===== src/rtl/minmax_level_monitor.sv =====
// Debounced hysteresis level monitor for the min/max averaging stage output word.
// Produces rise/fall pulses, a level flag, a saturating rise counter and the peak of the last high excursion.
module minmax_level_monitor #(
    parameter int MSB      = 31,
    parameter int DEBOUNCE = 3,
    parameter int CNT_W    = 8
) (
    input  logic             clock,
    input  logic             reset,
    input  logic             clear,
    input  logic             valid,
    input  logic [MSB:0]     in,
    input  logic [MSB:0]     hi_thr,
    input  logic [MSB:0]     lo_thr,
    output logic             level,
    output logic             rise_pulse,
    output logic             fall_pulse,
    output logic [CNT_W-1:0] event_count,
    output logic [MSB:0]     peak
);

    localparam logic [1:0] ST_LOW  = 2'd0;
    localparam logic [1:0] ST_RISE = 2'd1;
    localparam logic [1:0] ST_HIGH = 2'd2;
    localparam logic [1:0] ST_FALL = 2'd3;
    localparam logic [7:0] DEB_C   = 8'(DEBOUNCE);

    logic [1:0]       state_q, state_d;
    logic [7:0]       cnt_q, cnt_d;
    logic [MSB:0]     max_q, max_d;
    logic             level_q, level_d;
    logic             rise_q, rise_d;
    logic             fall_q, fall_d;
    logic [CNT_W-1:0] count_q, count_d;
    logic [MSB:0]     peak_q, peak_d;

    logic             rise_ok_s;
    logic             fall_ok_s;
    logic [MSB:0]     max_upd_s;
    logic [7:0]       cnt_inc_s;
    logic             go_high_s;
    logic             go_low_s;

    assign rise_ok_s = (in >= hi_thr);
    assign fall_ok_s = (in <= lo_thr);
    assign max_upd_s = (in > max_q) ? in : max_q;
    assign cnt_inc_s = cnt_q + 8'd1;

    // Next-state: FSM advances only on valid samples; entry side effects applied after the case.
    always_comb begin
        state_d   = state_q;
        cnt_d     = cnt_q;
        max_d     = max_q;
        level_d   = level_q;
        rise_d    = 1'b0;
        fall_d    = 1'b0;
        count_d   = count_q;
        peak_d    = peak_q;
        go_high_s = 1'b0;
        go_low_s  = 1'b0;
        if (valid) begin
            case (state_q)
                ST_LOW: begin
                    if (rise_ok_s) begin
                        max_d = in;
                        if (DEBOUNCE == 1) begin
                            go_high_s = 1'b1;
                        end else begin
                            state_d = ST_RISE;
                            cnt_d   = 8'd1;
                        end
                    end else begin
                        state_d = ST_LOW;
                    end
                end
                ST_RISE: begin
                    if (rise_ok_s) begin
                        max_d = max_upd_s;
                        if (cnt_inc_s >= DEB_C) begin
                            go_high_s = 1'b1;
                        end else begin
                            cnt_d = cnt_inc_s;
                        end
                    end else begin
                        state_d = ST_LOW;
                        cnt_d   = 8'd0;
                    end
                end
                ST_HIGH: begin
                    max_d = max_upd_s;
                    if (fall_ok_s) begin
                        if (DEBOUNCE == 1) begin
                            go_low_s = 1'b1;
                        end else begin
                            state_d = ST_FALL;
                            cnt_d   = 8'd1;
                        end
                    end else begin
                        state_d = ST_HIGH;
                    end
                end
                ST_FALL: begin
                    max_d = max_upd_s;
                    if (fall_ok_s) begin
                        if (cnt_inc_s >= DEB_C) begin
                            go_low_s = 1'b1;
                        end else begin
                            cnt_d = cnt_inc_s;
                        end
                    end else begin
                        state_d = ST_HIGH;
                        cnt_d   = 8'd0;
                    end
                end
                default: begin
                    state_d = ST_LOW;
                    cnt_d   = 8'd0;
                    max_d   = {(MSB+1){1'b0}};
                end
            endcase
        end else begin
            state_d = state_q;
        end

        if (go_high_s) begin
            state_d = ST_HIGH;
            cnt_d   = 8'd0;
            level_d = 1'b1;
            rise_d  = 1'b1;
            count_d = (&count_q) ? count_q : count_q + CNT_W'(1);
        end else begin
            rise_d = 1'b0;
        end

        // The final max already includes the sample on the completing cycle.
        if (go_low_s) begin
            state_d = ST_LOW;
            cnt_d   = 8'd0;
            level_d = 1'b0;
            fall_d  = 1'b1;
            peak_d  = max_upd_s;
            max_d   = {(MSB+1){1'b0}};
        end else begin
            fall_d = 1'b0;
        end
    end

    // State and registered outputs; clear wins over any event completing this cycle.
    always_ff @(posedge clock or negedge reset) begin
        if (!reset) begin
            state_q <= ST_LOW;
            cnt_q   <= 8'd0;
            max_q   <= {(MSB+1){1'b0}};
            level_q <= 1'b0;
            rise_q  <= 1'b0;
            fall_q  <= 1'b0;
            count_q <= {CNT_W{1'b0}};
            peak_q  <= {(MSB+1){1'b0}};
        end else if (clear) begin
            state_q <= ST_LOW;
            cnt_q   <= 8'd0;
            max_q   <= {(MSB+1){1'b0}};
            level_q <= 1'b0;
            rise_q  <= 1'b0;
            fall_q  <= 1'b0;
            count_q <= {CNT_W{1'b0}};
            peak_q  <= {(MSB+1){1'b0}};
        end else begin
            state_q <= state_d;
            cnt_q   <= cnt_d;
            max_q   <= max_d;
            level_q <= level_d;
            rise_q  <= rise_d;
            fall_q  <= fall_d;
            count_q <= count_d;
            peak_q  <= peak_d;
        end
    end

    assign level       = level_q;
    assign rise_pulse  = rise_q;
    assign fall_pulse  = fall_q;
    assign event_count = count_q;
    assign peak        = peak_q;

endmodule

===== config.mk =====
export PLATFORM = ihp-sg13g2
export DESIGN_NAME = minmax_level_monitor
export DESIGN_NICKNAME = d
export VERILOG_FILES = /design/src/rtl/minmax_level_monitor.sv
export SDC_FILE = /design/constraint.sdc
export NUM_CORES = 1
export LEC_CHECK = 0
export CORE_ASPECT_RATIO = 0.7
export CORE_MARGIN = 24
export CORE_UTILIZATION = 65
export CTS_CLUSTER_DIAMETER = 200
export DETAILED_ROUTE_END_ITERATION = 7
export DONT_BUFFER_PORTS = 1
export HOLD_SLACK_MARGIN = 0.02
export PLACE_DENSITY_LB_ADDON = 0.15
export SLEW_MARGIN = 20
export SYNTH_ARGS = -nofsm -noshare
export SYNTH_HDL_FRONTEND = slang
export SYNTH_SLANG_ARGS = --single-unit

===== constraint.sdc =====
create_clock -name clock -period 3.05 [get_ports clock]
set_input_delay 0.915 -clock clock [delete_from_list [all_inputs] [get_ports clock]]
set_output_delay 0.915 -clock clock [all_outputs]
set_load 0.03 [all_outputs]

==> results of run 1 <==
-- layer usage --
| metal | up-vias | routed length (um) | GRT usage [%] |
|---|---|---|---|
| Metal1 | 3389 | - | - |
| Metal2 | 3388 | 15600 | 27.9 |
| Metal3 | 347 | 14800 | 19.0 |
| Metal4 | 4 | 1710 | 0.359 |
| Metal5 | - | 39 | 0 |
-- final cells by class --
| cell class | instances | area [um2] |
|---|---|---|
| clock buffer | 17 | 749 |
| inverter | 83 | 455 |
| sequential | 85 | 4160 |
| multi-input combinational | 700 | 7360 |
| timing repair buffer | 65 | 512 |
| fill | 961 | 6020 |
| clock inverter | 11 | 59.9 |
-- flip-flops by register name (all words and copies together), names as in the netlist --
register and flops:
event_count 8, state_q 2, fall_pulse 1, peak 32
level 1, max_q 32, rise_pulse 1, cnt_q 8
-- stage by stage --
step                      utilization, %  cells
after global placement              64.6    933
after global routing                68.8    961
after detailed placement            64.6    933
final                               68.8    961
after floorplan                        -    954
after CTS                           68.8    961
-- worst max path at each step --
stage,startpoint,to,depth (start not counted)
2_1_floorplan,in[10],peak[4]$_DFFE_PN0P_,12
3_3_place_gp,in[19],peak[28]$_DFFE_PN0P_,12
3_5_place_dp,in[19],peak[25]$_DFFE_PN0P_,12
4_1_cts,in[19],peak[24]$_DFFE_PN0P_,12
5_1_grt,in[11],max_q[4]$_DFFE_PN0P_,12
6_report,in[11],max_q[4]$_DFFE_PN0P_,12
-- power by group through the flow --
| stage | combinational [mW] | clock [mW] | sequential (mW) |
|---|---|---|---|
| 3_3_place_gp | 0.351 | 0 | 1.58 |
| 3_5_place_dp | 0.365 | 0 | 1.58 |
| 6_report | 0.380 | 1.18 | 1.57 |
| 2_1_floorplan | 0.364 | 0 | 1.58 |
| 4_1_cts | 0.369 | 1.19 | 1.57 |
| 5_1_grt | 0.411 | 1.24 | 1.57 |
-- kinds of logic (layout without fill, tap and decap cells) --
logic type | Yosys count | count (layout) | synth area share, %
AND/OR/NAND/NOR | 429 | 429 | 31.6
AO/OA/AOI/OAI | 198 | 198 | 15.2
buffers and inverters | 169 | 176 | 12.8
flip-flops | 85 | 85 | 31.5
XOR/XNOR | 41 | 41 | 4.50
multiplexers | 32 | 32 | 4.39
-- cell usage in the layout, fill, tap and decap left out --
cell      synthesis  layout
a21o_1           10      10
a21oi_1          65      65
a21oi_2           3       3
a221oi_1         22      22
a22oi_1          22      22
and2_1           17      17
and3_1            7       7
and4_1            9       9
buf_1            24      57
buf_16            3      16
buf_2            22       5
buf_4            16       2
buf_8            21       2
dfrbpq_1         85      85
inv_1            81      92
inv_2             2       2
mux2_1           32      32
nand2_1          69      69
nand2b_1        101     101
nand3_1          48      48
nand3b_1          6       6
nand4_1          42      42
nor2_1           28      28
nor2_2            1       1
nor2b_1          31      31
nor2b_2           1       1
nor3_1           11      11
nor3_2            1       1
nor4_1           10      10
nor4_2            4       4
o21ai_1          76      76
or2_1             3       3
or3_1             6       6
or4_1            34      34
xnor2_1          22      22
xor2_1           19      19
==> metrics, run 1 <==
Sw Share=between 10% and 20%; Critical Path Fanout Max=8; CP max stage delay=around 360 ps; top post-synthesis cells by count=nand2b_1, dfrbpq_1, inv_1; syn avg cell area=roughly 14 um2; HPWL after detailed placement=25400 um; Final Cycle Share=roughly 91%; post-CTS sizing=0; fin nets=approximately 1100; Clock transition at path regs=30 ps; Power Density=236 mW/mm2; hold crit path type=reg2reg; count leader, synth=nand2b_1; Num Clock Sinks=between 80 and 90; worst hold path cell count=1; ranking of synthesized cells by area=dfrbpq_1, nand2b_1, o21ai_1; final wirelength=~32000 um; WHS=284 ps; total number of yosys warnings=1; Synthesized Nets=around 1100; gr ovfl total=0; gr usage total=a little under an eighth; Crit path max-delay family=simple AND/OR/NAND/NOR gates; synth unique cells=36; r2r endpoint=max_q[4]$_DFFE_PN0P_; Core Box Area=0.0193 mm2; Power Internal=~2.5 mW; CTS Hold Bufs=0; CTS buffer count=17; Hold Crit Start=cnt_q[5]$_DFFE_PN0P_; Gate Count Post-Synth=approximately 950; Final WS setup=roughly 270 ps; Die ar.=roughly 0.037 mm2; R2R Path Start=max_q[11]$_DFFE_PN0P_; tap cells=0; Die X=~220 um; leakage power=between 400 and 500 nW; Worst Hold End=cnt_q[5]$_DFFE_PN0P_; switching power=between 0.6 and 0.7 mW; failing checks=max-fanout violations; area leader, netlist=dfrbpq_1; vias post-DR=~7000; CP Capture Type=flop; DP Area=0.0125 mm2; DRC viols=0; crit-path cells=xor2_1 > nor3_2 > a221oi_1 > or4_1 > and3_1 > or3_1 > a221oi_1 > buf_8 > buf_1 > buf_1 > or4_1 > nand3_1; pins over their fanout limit=1; Rows=30; peak supply drop=5.33 mV; clk root buf=buf_8; DRT Pass-1 Iters=5; relative slew slack=83.1%; post-layout min period=2780 ps; clock latency on the worst-skew pair=just over 300 ps; # Max-Cap Violations=0; CTS tree=built; final instance area=~0.013 mm2; largest net degree at the start of global routing=86; Synth top area share=31.5%; global-route wire length before repair=49300 um; Top FF cell, synth=dfrbpq_1; RSZ-0062 raised after global routing=false; CTS H-tree lvls=4; share of layout cells above drive strength 1=about 3.9%; #FFs+latches synth=85; Bufs on Longest Clock Path=2; # setup viols final=0; share of total power in combinational logic=12.1%; initial core utilization=roughly two thirds; Buf+Inv Stages, Crit Path=3; Slew Viols, Final=0; n_diodes=0; maximum clock frequency=360 MHz; status=finished, violations left; Hold Violations, Final=0; Clk pwr share=a little under two fifths; initial antenna violation count=0; wire length per cell=33.5 um; critical path class=in2reg; Worst path slowest cell=a221oi_1; Setup Total Neg Slack=0 ps; Seq/Total Area, Yosys=approximately a third; register-to-register setup slack=~640 ps; number of global-route vias before repair=just under 7000; startpoint types=primary input; I/O Buffers=0; overall power=3.13 mW; Final GP Congestion=roughly 0.55; First DRT Iteration DRCs=around 600; slew at the pin closest to its max-slew limit=approximately 420 ps; R2R depth=12; DP Worst Slack=between 50 and 60 ps; I/O Pins=143; # Post-CTS Setup Buffers=0; WP data arrival=just under 3000 ps; Req. time, crit path=3210 ps; Flop pwr share=between 50 and 60%; vias per cell=7.42; skew final=around 18 ps; Syn Std Cell Area=between 0.01 and 0.015 mm2; Die Y=167 um; DRT antenna net count=0; area growth from synthesis to layout=0.632%
No activity file was read; power rests on OpenSTA's default activity.
==> run 2, diff against run 1 <==
Settings changed: ABC_AREA set to 1, MAX_ROUTING_LAYER set to Metal4.
==> metrics, run 2 <==
WP data arrival=2710 ps (-220 ps); Req. time, crit path=3220 ps (about the same); Core Box Area=0.0176 mm2 (-9.1%); ranking of synthesized cells by area=dfrbpq_1, nand2_1, o21ai_1; initial core utilization=66.9% (-1.5 points); CP Capture Type=flop; most frequent cells in the layout=nand2_1, inv_1, nor2_1, o21ai_1, dfrbpq_1; leakage power=398 nW (-11%); final wirelength=26800 um (-17%); Slew Viols, Final=0 (unchanged); syn avg cell area=12.0 um2 (-13%); failing checks=max-fanout violations; Hold Violations, Final=0 (unchanged); Power Density=286 mW/mm2 (+22%); share of layout cells above drive strength 1=6.59% (+2.7 points); share of total power in combinational logic=18.2% (+6.1 points); Gate Count Post-Synth=979 (+2.6%); vias post-DR=6401 (-10%); gr ovfl total=0 (unchanged); total number of yosys warnings=1 (unchanged); Layout Utilization=69.4% (+0.54 points); Die ar.=0.0335 mm2 (-8.3%); CP dominant cell by count=nand2_1; Bufs on Longest Clock Path=2 (unchanged); routed wl Metal4=1140 um (-33%); wire length per cell=26.7 um (-20%); I/O Buffers=0 (unchanged); Filler Cell Count=892 (-7.2%); Metal3 wire length=12600 um (-15%); n_diodes=0 (unchanged); top post-synthesis cells by count=nand2_1, inv_1, nor2_1; global-route wire length before repair=41300 um (-16%); Final Cycle Share=83.1% (-7.9 points); skew final=4.16 ps (-13.3 ps); RSZ-0062 raised after global routing=false; relative slew slack=84.5% (+1.4 points); HPWL after detailed placement=21400 um (-16%); # Post-CTS Setup Buffers=0 (unchanged); pins over their fanout limit=1 (unchanged); Critical Path Fanout Max=8 (unchanged); DRC viols=0 (unchanged); fin nets=1093 (+3.9%); DRT Pass-1 Iters=5 (unchanged); Num Clock Sinks=85 (unchanged); # Max-Cap Violations=0 (unchanged); commonest non-fill, non-tap cell in the layout=nand2_1; area growth from synthesis to layout=3.69%; Die Y=161 um (-4.0%); routed length on Metal2=13100 um (-17%); CTS Hold Bufs=0 (unchanged); count leader, synth=nand2_1; Synth top area share=35.4% (+3.9 points); CP max stage delay=260 ps (-100 ps); Seq/Total Area, Yosys=35.4% (+3.9 points); Die X=209 um (-4.4%); # setup viols final=0 (unchanged); Worst path slowest cell=nor4_1; Power Internal=2.65 mW (+5.3%); Final GP Congestion=0.653 (+19%); Top FF cell, synth=dfrbpq_1; startpoint types=primary input; clock latency on the worst-skew pair=300 ps (about the same); post-CTS sizing=0 (unchanged); synth unique cells=33 (-8.3%); slew at the pin closest to its max-slew limit=388 ps (-36.3 ps); Syn Std Cell Area=0.0118 mm2 (-11%); CTS H-tree lvls=4 (unchanged); Clock transition at path regs=30 ps (about the same); Rows=29 (-3.3%); critical path class=in2reg; status=finished, violations left; DRT antenna net count=0 (unchanged); overall power=3.49 mW (+11%); Sw Share=24.2% (+4.4 points); post-layout min period=2540 ps (-241 ps); CTS tree=built; area leader, netlist=dfrbpq_1; largest net degree at the start of global routing=86 (unchanged); CTS buffer count=17 (unchanged); I/O Pins=143 (unchanged); gr usage total=14.7% (+3.1 points); crit-path cells=inv_2 > nor2_1 > nor4_1 > inv_1 > nor3_1 > nand4_1 > nor2_1 > o21ai_1 > nand2_1 > nand2_1 > buf_1 > buf_1 > o21ai_1 > nand2_1 > nand3_1 > a21oi_1; hold crit path type=reg2reg; First DRT Iteration DRCs=471 (-21%); Flop pwr share=48.4% (-1.7 points); Setup Total Neg Slack=0 ps (unchanged); initial antenna violation count=0 (unchanged); maximum clock frequency=394 MHz (+9.5%); clk root buf=buf_8; Synthesized Nets=1079 (+2.4%); #FFs+latches synth=85 (unchanged); vias per cell=6.39 (-14%); tap cells=0 (unchanged); number of global-route vias before repair=6348 (-7.4%); peak supply drop=3.84 mV (-28%); Clk pwr share=33.5% (-4.2 points); switching power=0.844 mW (+36%)
==> run 2: path summary, 6_finish.rpt <==
| kind | endpoint | slack [ps] | start | cells past startpoint |
|---|---|---|---|---|
| max | max_q[2]$_DFFE_PN0P_ | 510 | in[23] | 16 |
| min | max_q[12]$_DFFE_PN0P_ | 290 | max_q[12]$_DFFE_PN0P_ | 2 |
| max reg2reg | max_q[24]$_DFFE_PN0P_ | 950 | cnt_q[1]$_DFFE_PN0P_ | 13 |
| min reg2reg | max_q[12]$_DFFE_PN0P_ | 290 | max_q[12]$_DFFE_PN0P_ | 2 |
| max in group asynchronous | max_q[25]$_DFFE_PN0P_ | 2250 | reset | 0 |
| min in group asynchronous | event_count[4]$_DFFE_PN0P_ | 720 | reset | 0 |
==> run 2: worst max-delay path, delay by kind of cell <==
family,cells,cell delay [ps]
AOI/OAI and AO/OA,3,310
and+or+nand+nor,9,1020
buffers and inverters,4,460
==> run 2: layout make-up <==
type / count / area [um2] / area share [%]
Timing Repair Buffer: 49 / 370 / 3.04
Clock inverter: 11 / 59.9 / 0.491
Inverter: 146 / 831 / 6.82
Multi-Input combinational cell: 694 / 6020 / 49.4
Sequential cell: 85 / 4160 / 34.2
Clock buffer: 17 / 749 / 6.15
==> run 2: cells by family after synthesis <==
| kind of cell | synth area share, % |
|---|---|
| AO/OA/AOI/OAI | 16.9 |
| flip-flops | 35.4 |
| XOR/XNOR | 0.988 |
| buffers and inverters | 13.4 |
| AND/OR/NAND/NOR | 33.3 |
==> run 2: power groups by stage <==
stage	logic (mW)	clock network, mW	registers, mW
floorplan	0.531	0	1.68
detailed placement	0.615	0	1.70
global route	0.711	1.23	1.70
global placement	0.592	0	1.70
CTS	0.620	1.18	1.69
finish	0.634	1.17	1.69
==> run 2: metrics by stage <==
step           hold slack [ps]  std cells  setup WS (ps)  cell area, um2
3_5_place_dp               284        974            211           11400
3_3_place_gp               284        974            311           11400
6_report                   294       1002            515           12200
5_1_grt                    301       1002            298           12200
2_1_floorplan              271        979            677           11800
4_1_cts                    292       1002            549           12200
==> run 2: metal layers <==
metal / share of wire (%) / track usage (%) / vias up
Metal4: 4.3 / 0.326 / 0
Metal1: - / - / 3247
Metal5: 0 / - / -
Metal3: 47 / 18.1 / 219
Metal2: 49 / 24.7 / 2935
==> run 3, diff against run 2 <==
Settings changed: CORE_UTILIZATION 65 to 58.
Clock period 3.05 ns to 2.3 ns, I/O delays scaled along.
==> metrics, run 3 (synthesis gave the netlist of run 2 again) <==
status=finished, violations left; failing checks=max-fanout violations; Hold Crit Start=cnt_q[4]$_DFFE_PN0P_; final instance area=0.0130 mm2 (+6.8%); I/O Pins=143 (unchanged); # Max-Cap Violations=0 (unchanged); Slew Viols, Final=0 (unchanged); share of layout cells above drive strength 1=9.08% (+2.5 points); slew at the pin closest to its max-slew limit=299 ps (-89.5 ps); hold crit path type=reg2reg; DRT antenna net count=0 (unchanged); CTS H-tree lvls=4 (unchanged); Power Density=371 mW/mm2 (+30%); global-route wire length before repair=42500 um (+2.9%); DP Area=0.0122 mm2 (+7.2%); maximum clock frequency=469 MHz; skew final=7.53 ps (+3.36 ps); routed length on Metal2=13200 um (+1.3%); overall power=4.83 mW (+38%); Worst Hold End=cnt_q[4]$_DFFE_PN0P_; Die X=218 um (+4.5%); initial antenna violation count=0 (unchanged); HPWL after detailed placement=22200 um (+3.8%); vias post-DR=6635 (+3.7%); r2r endpoint=max_q[13]$_DFFE_PN0P_; CTS buffer count=17 (unchanged); DRT Pass-1 Iters=4 (-1); number of global-route vias before repair=6501 (+2.4%); Req. time, crit path=2480 ps (-740 ps); critical path class=in2reg; gr usage total=13.8% (-0.85 points); largest net degree at the start of global routing=86 (unchanged); WP data arrival=2310 ps (-400 ps); vias per cell=6.28 (-1.7%); initial core utilization=61.0% (-5.9 points); Reg area=0.00416 mm2 (unchanged); leakage power=468 nW (+18%); Die Y=167 um (+4.1%); register-to-register setup slack=450 ps (-500 ps); wire length per cell=26.0 um (-2.8%); Layout Cells excl Fill=1057 (+5.5%); gr ovfl total=0 (unchanged); RSZ-0062 raised after global routing=false; Core Box Area=0.0193 mm2 (+9.6%); post-layout min period=2130 ps; area growth from synthesis to layout=10.7%; relative slew slack=88.1% (+3.6 points); area of the multi-input gates=0.00602 mm2 (about the same); Num Clock Sinks=85 (unchanged); Die ar.=0.0365 mm2 (+8.8%); peak supply drop=9.00 mV (+130%); Critical Path Fanout Max=8 (unchanged); Clock transition at path regs=30 ps (about the same); I/O Buffers=0 (unchanged); tap cells=0 (unchanged); most frequent cells in the layout=nand2_1, inv_1, nor2_1, o21ai_1, dfrbpq_1; Hold Violations, Final=0 (unchanged); Metal3 wire length=13100 um (+4.0%); First DRT Iteration DRCs=396 (-16%); pins over their fanout limit=1 (unchanged); Bufs on Longest Clock Path=2 (unchanged); CP Capture Type=flop; clock latency on the worst-skew pair=300 ps (about the same); Final Cycle Share=between 90% and 100%; Filler Cell Count=987 (+11%); worst hold path cell count=1 (-1); n_diodes=0 (unchanged); Cells after DPL=1029 (+5.6%); clk root buf=buf_8; startpoint types=primary input; R2R Path Start=max_q[30]$_DFFE_PN0P_; Final GP Congestion=0.682 (+4.4%); CTS Hold Bufs=0 (unchanged); R2R depth=17 (+4); DRC viols=0 (unchanged); commonest non-fill, non-tap cell in the layout=nand2_1; # setup viols final=0 (unchanged); fin nets=1148 (+5.0%); final wirelength=27400 um (+2.5%); routed wl Metal4=1150 um (+0.44%); CTS tree=built; Rows=30 (+3.4%)
-- run 3: layout make-up --
type | count | share of cell area [%]
Clock buffer | 17 | 5.76
Clock inverter | 11 | 0.460
Multi-Input combinational cell | 694 | 46.3
Timing Repair Buffer | 104 | 9.14
Sequential cell | 85 | 32.0
Inverter | 146 | 6.38
-- run 3: critical path, stage by stage --
cell and delay, ps:
inv_2 40, nand2_1 40, nand2_1 80, a221oi_1 110
nor2b_1 200, nand2_2 110, nor2b_2 100, nand2_2 60
nor2_2 60, nor2_1 50, nand2_2 40, nand2_2 80
nand3_1 70, and2_2 140, buf_8 110, buf_1 140
nand3_1 100, a21oi_1 80
-- run 3: how the worst max path moves through the flow --
| stage | depth (start not counted) | endpoint | startpoint |
|---|---|---|---|
| floorplan | 21 | cnt_q[1]$_DFFE_PN0P_ | in[30] |
| global placement | 24 | max_q[6]$_DFFE_PN0P_ | hi_thr[3] |
| detailed placement | 18 | max_q[24]$_DFFE_PN0P_ | in[22] |
| CTS | 18 | max_q[27]$_DFFE_PN0P_ | in[22] |
| global route | 18 | max_q[26]$_DFFE_PN0P_ | in[22] |
| finish | 18 | max_q[27]$_DFFE_PN0P_ | in[22] |
-- run 3: layer usage --
metal   vias to the layer above  track usage (%)  part of all wire (%)
Metal5                        -                -                     0
Metal4                        0            0.132                   4.2
Metal3                      222             16.8                    48
Metal2                     3061             23.6                    48
Metal1                     3352                -                     -
-- run 3: timing repair --
item                                    in CTS  in global routing
endpoints found under the setup margin       0                  1
setup buffers                                0                  0
gates resized for setup                      0                  1
-- run 3: report_power, final --
| part | total [mW] | switching (mW) | internal [mW] |
|---|---|---|---|
| clock network | 1.57 | 0.514 | 1.06 |
| registers | 2.24 | 0.0664 | 2.17 |
| logic | 1.02 | 0.595 | 0.426 |
| total | 4.83 | 1.18 | 3.65 |
-- run 3: metrics by stage --
| step | setup WS (ps) | setup TNS [ps] | util [%] | hold slack, ps |
|---|---|---|---|---|
| final | 167 | 0 | 67.6 | 299 |
| after global routing | 20.0 | 0 | 67.6 | 314 |
| after CTS | 193 | 0 | 67.5 | 300 |
| after detailed placement | -118 | -4980 | 63.3 | 290 |
| after global placement | -33.0 | -468 | 63.3 | 288 |
| after floorplan | 152 | 0 | - | 271 |
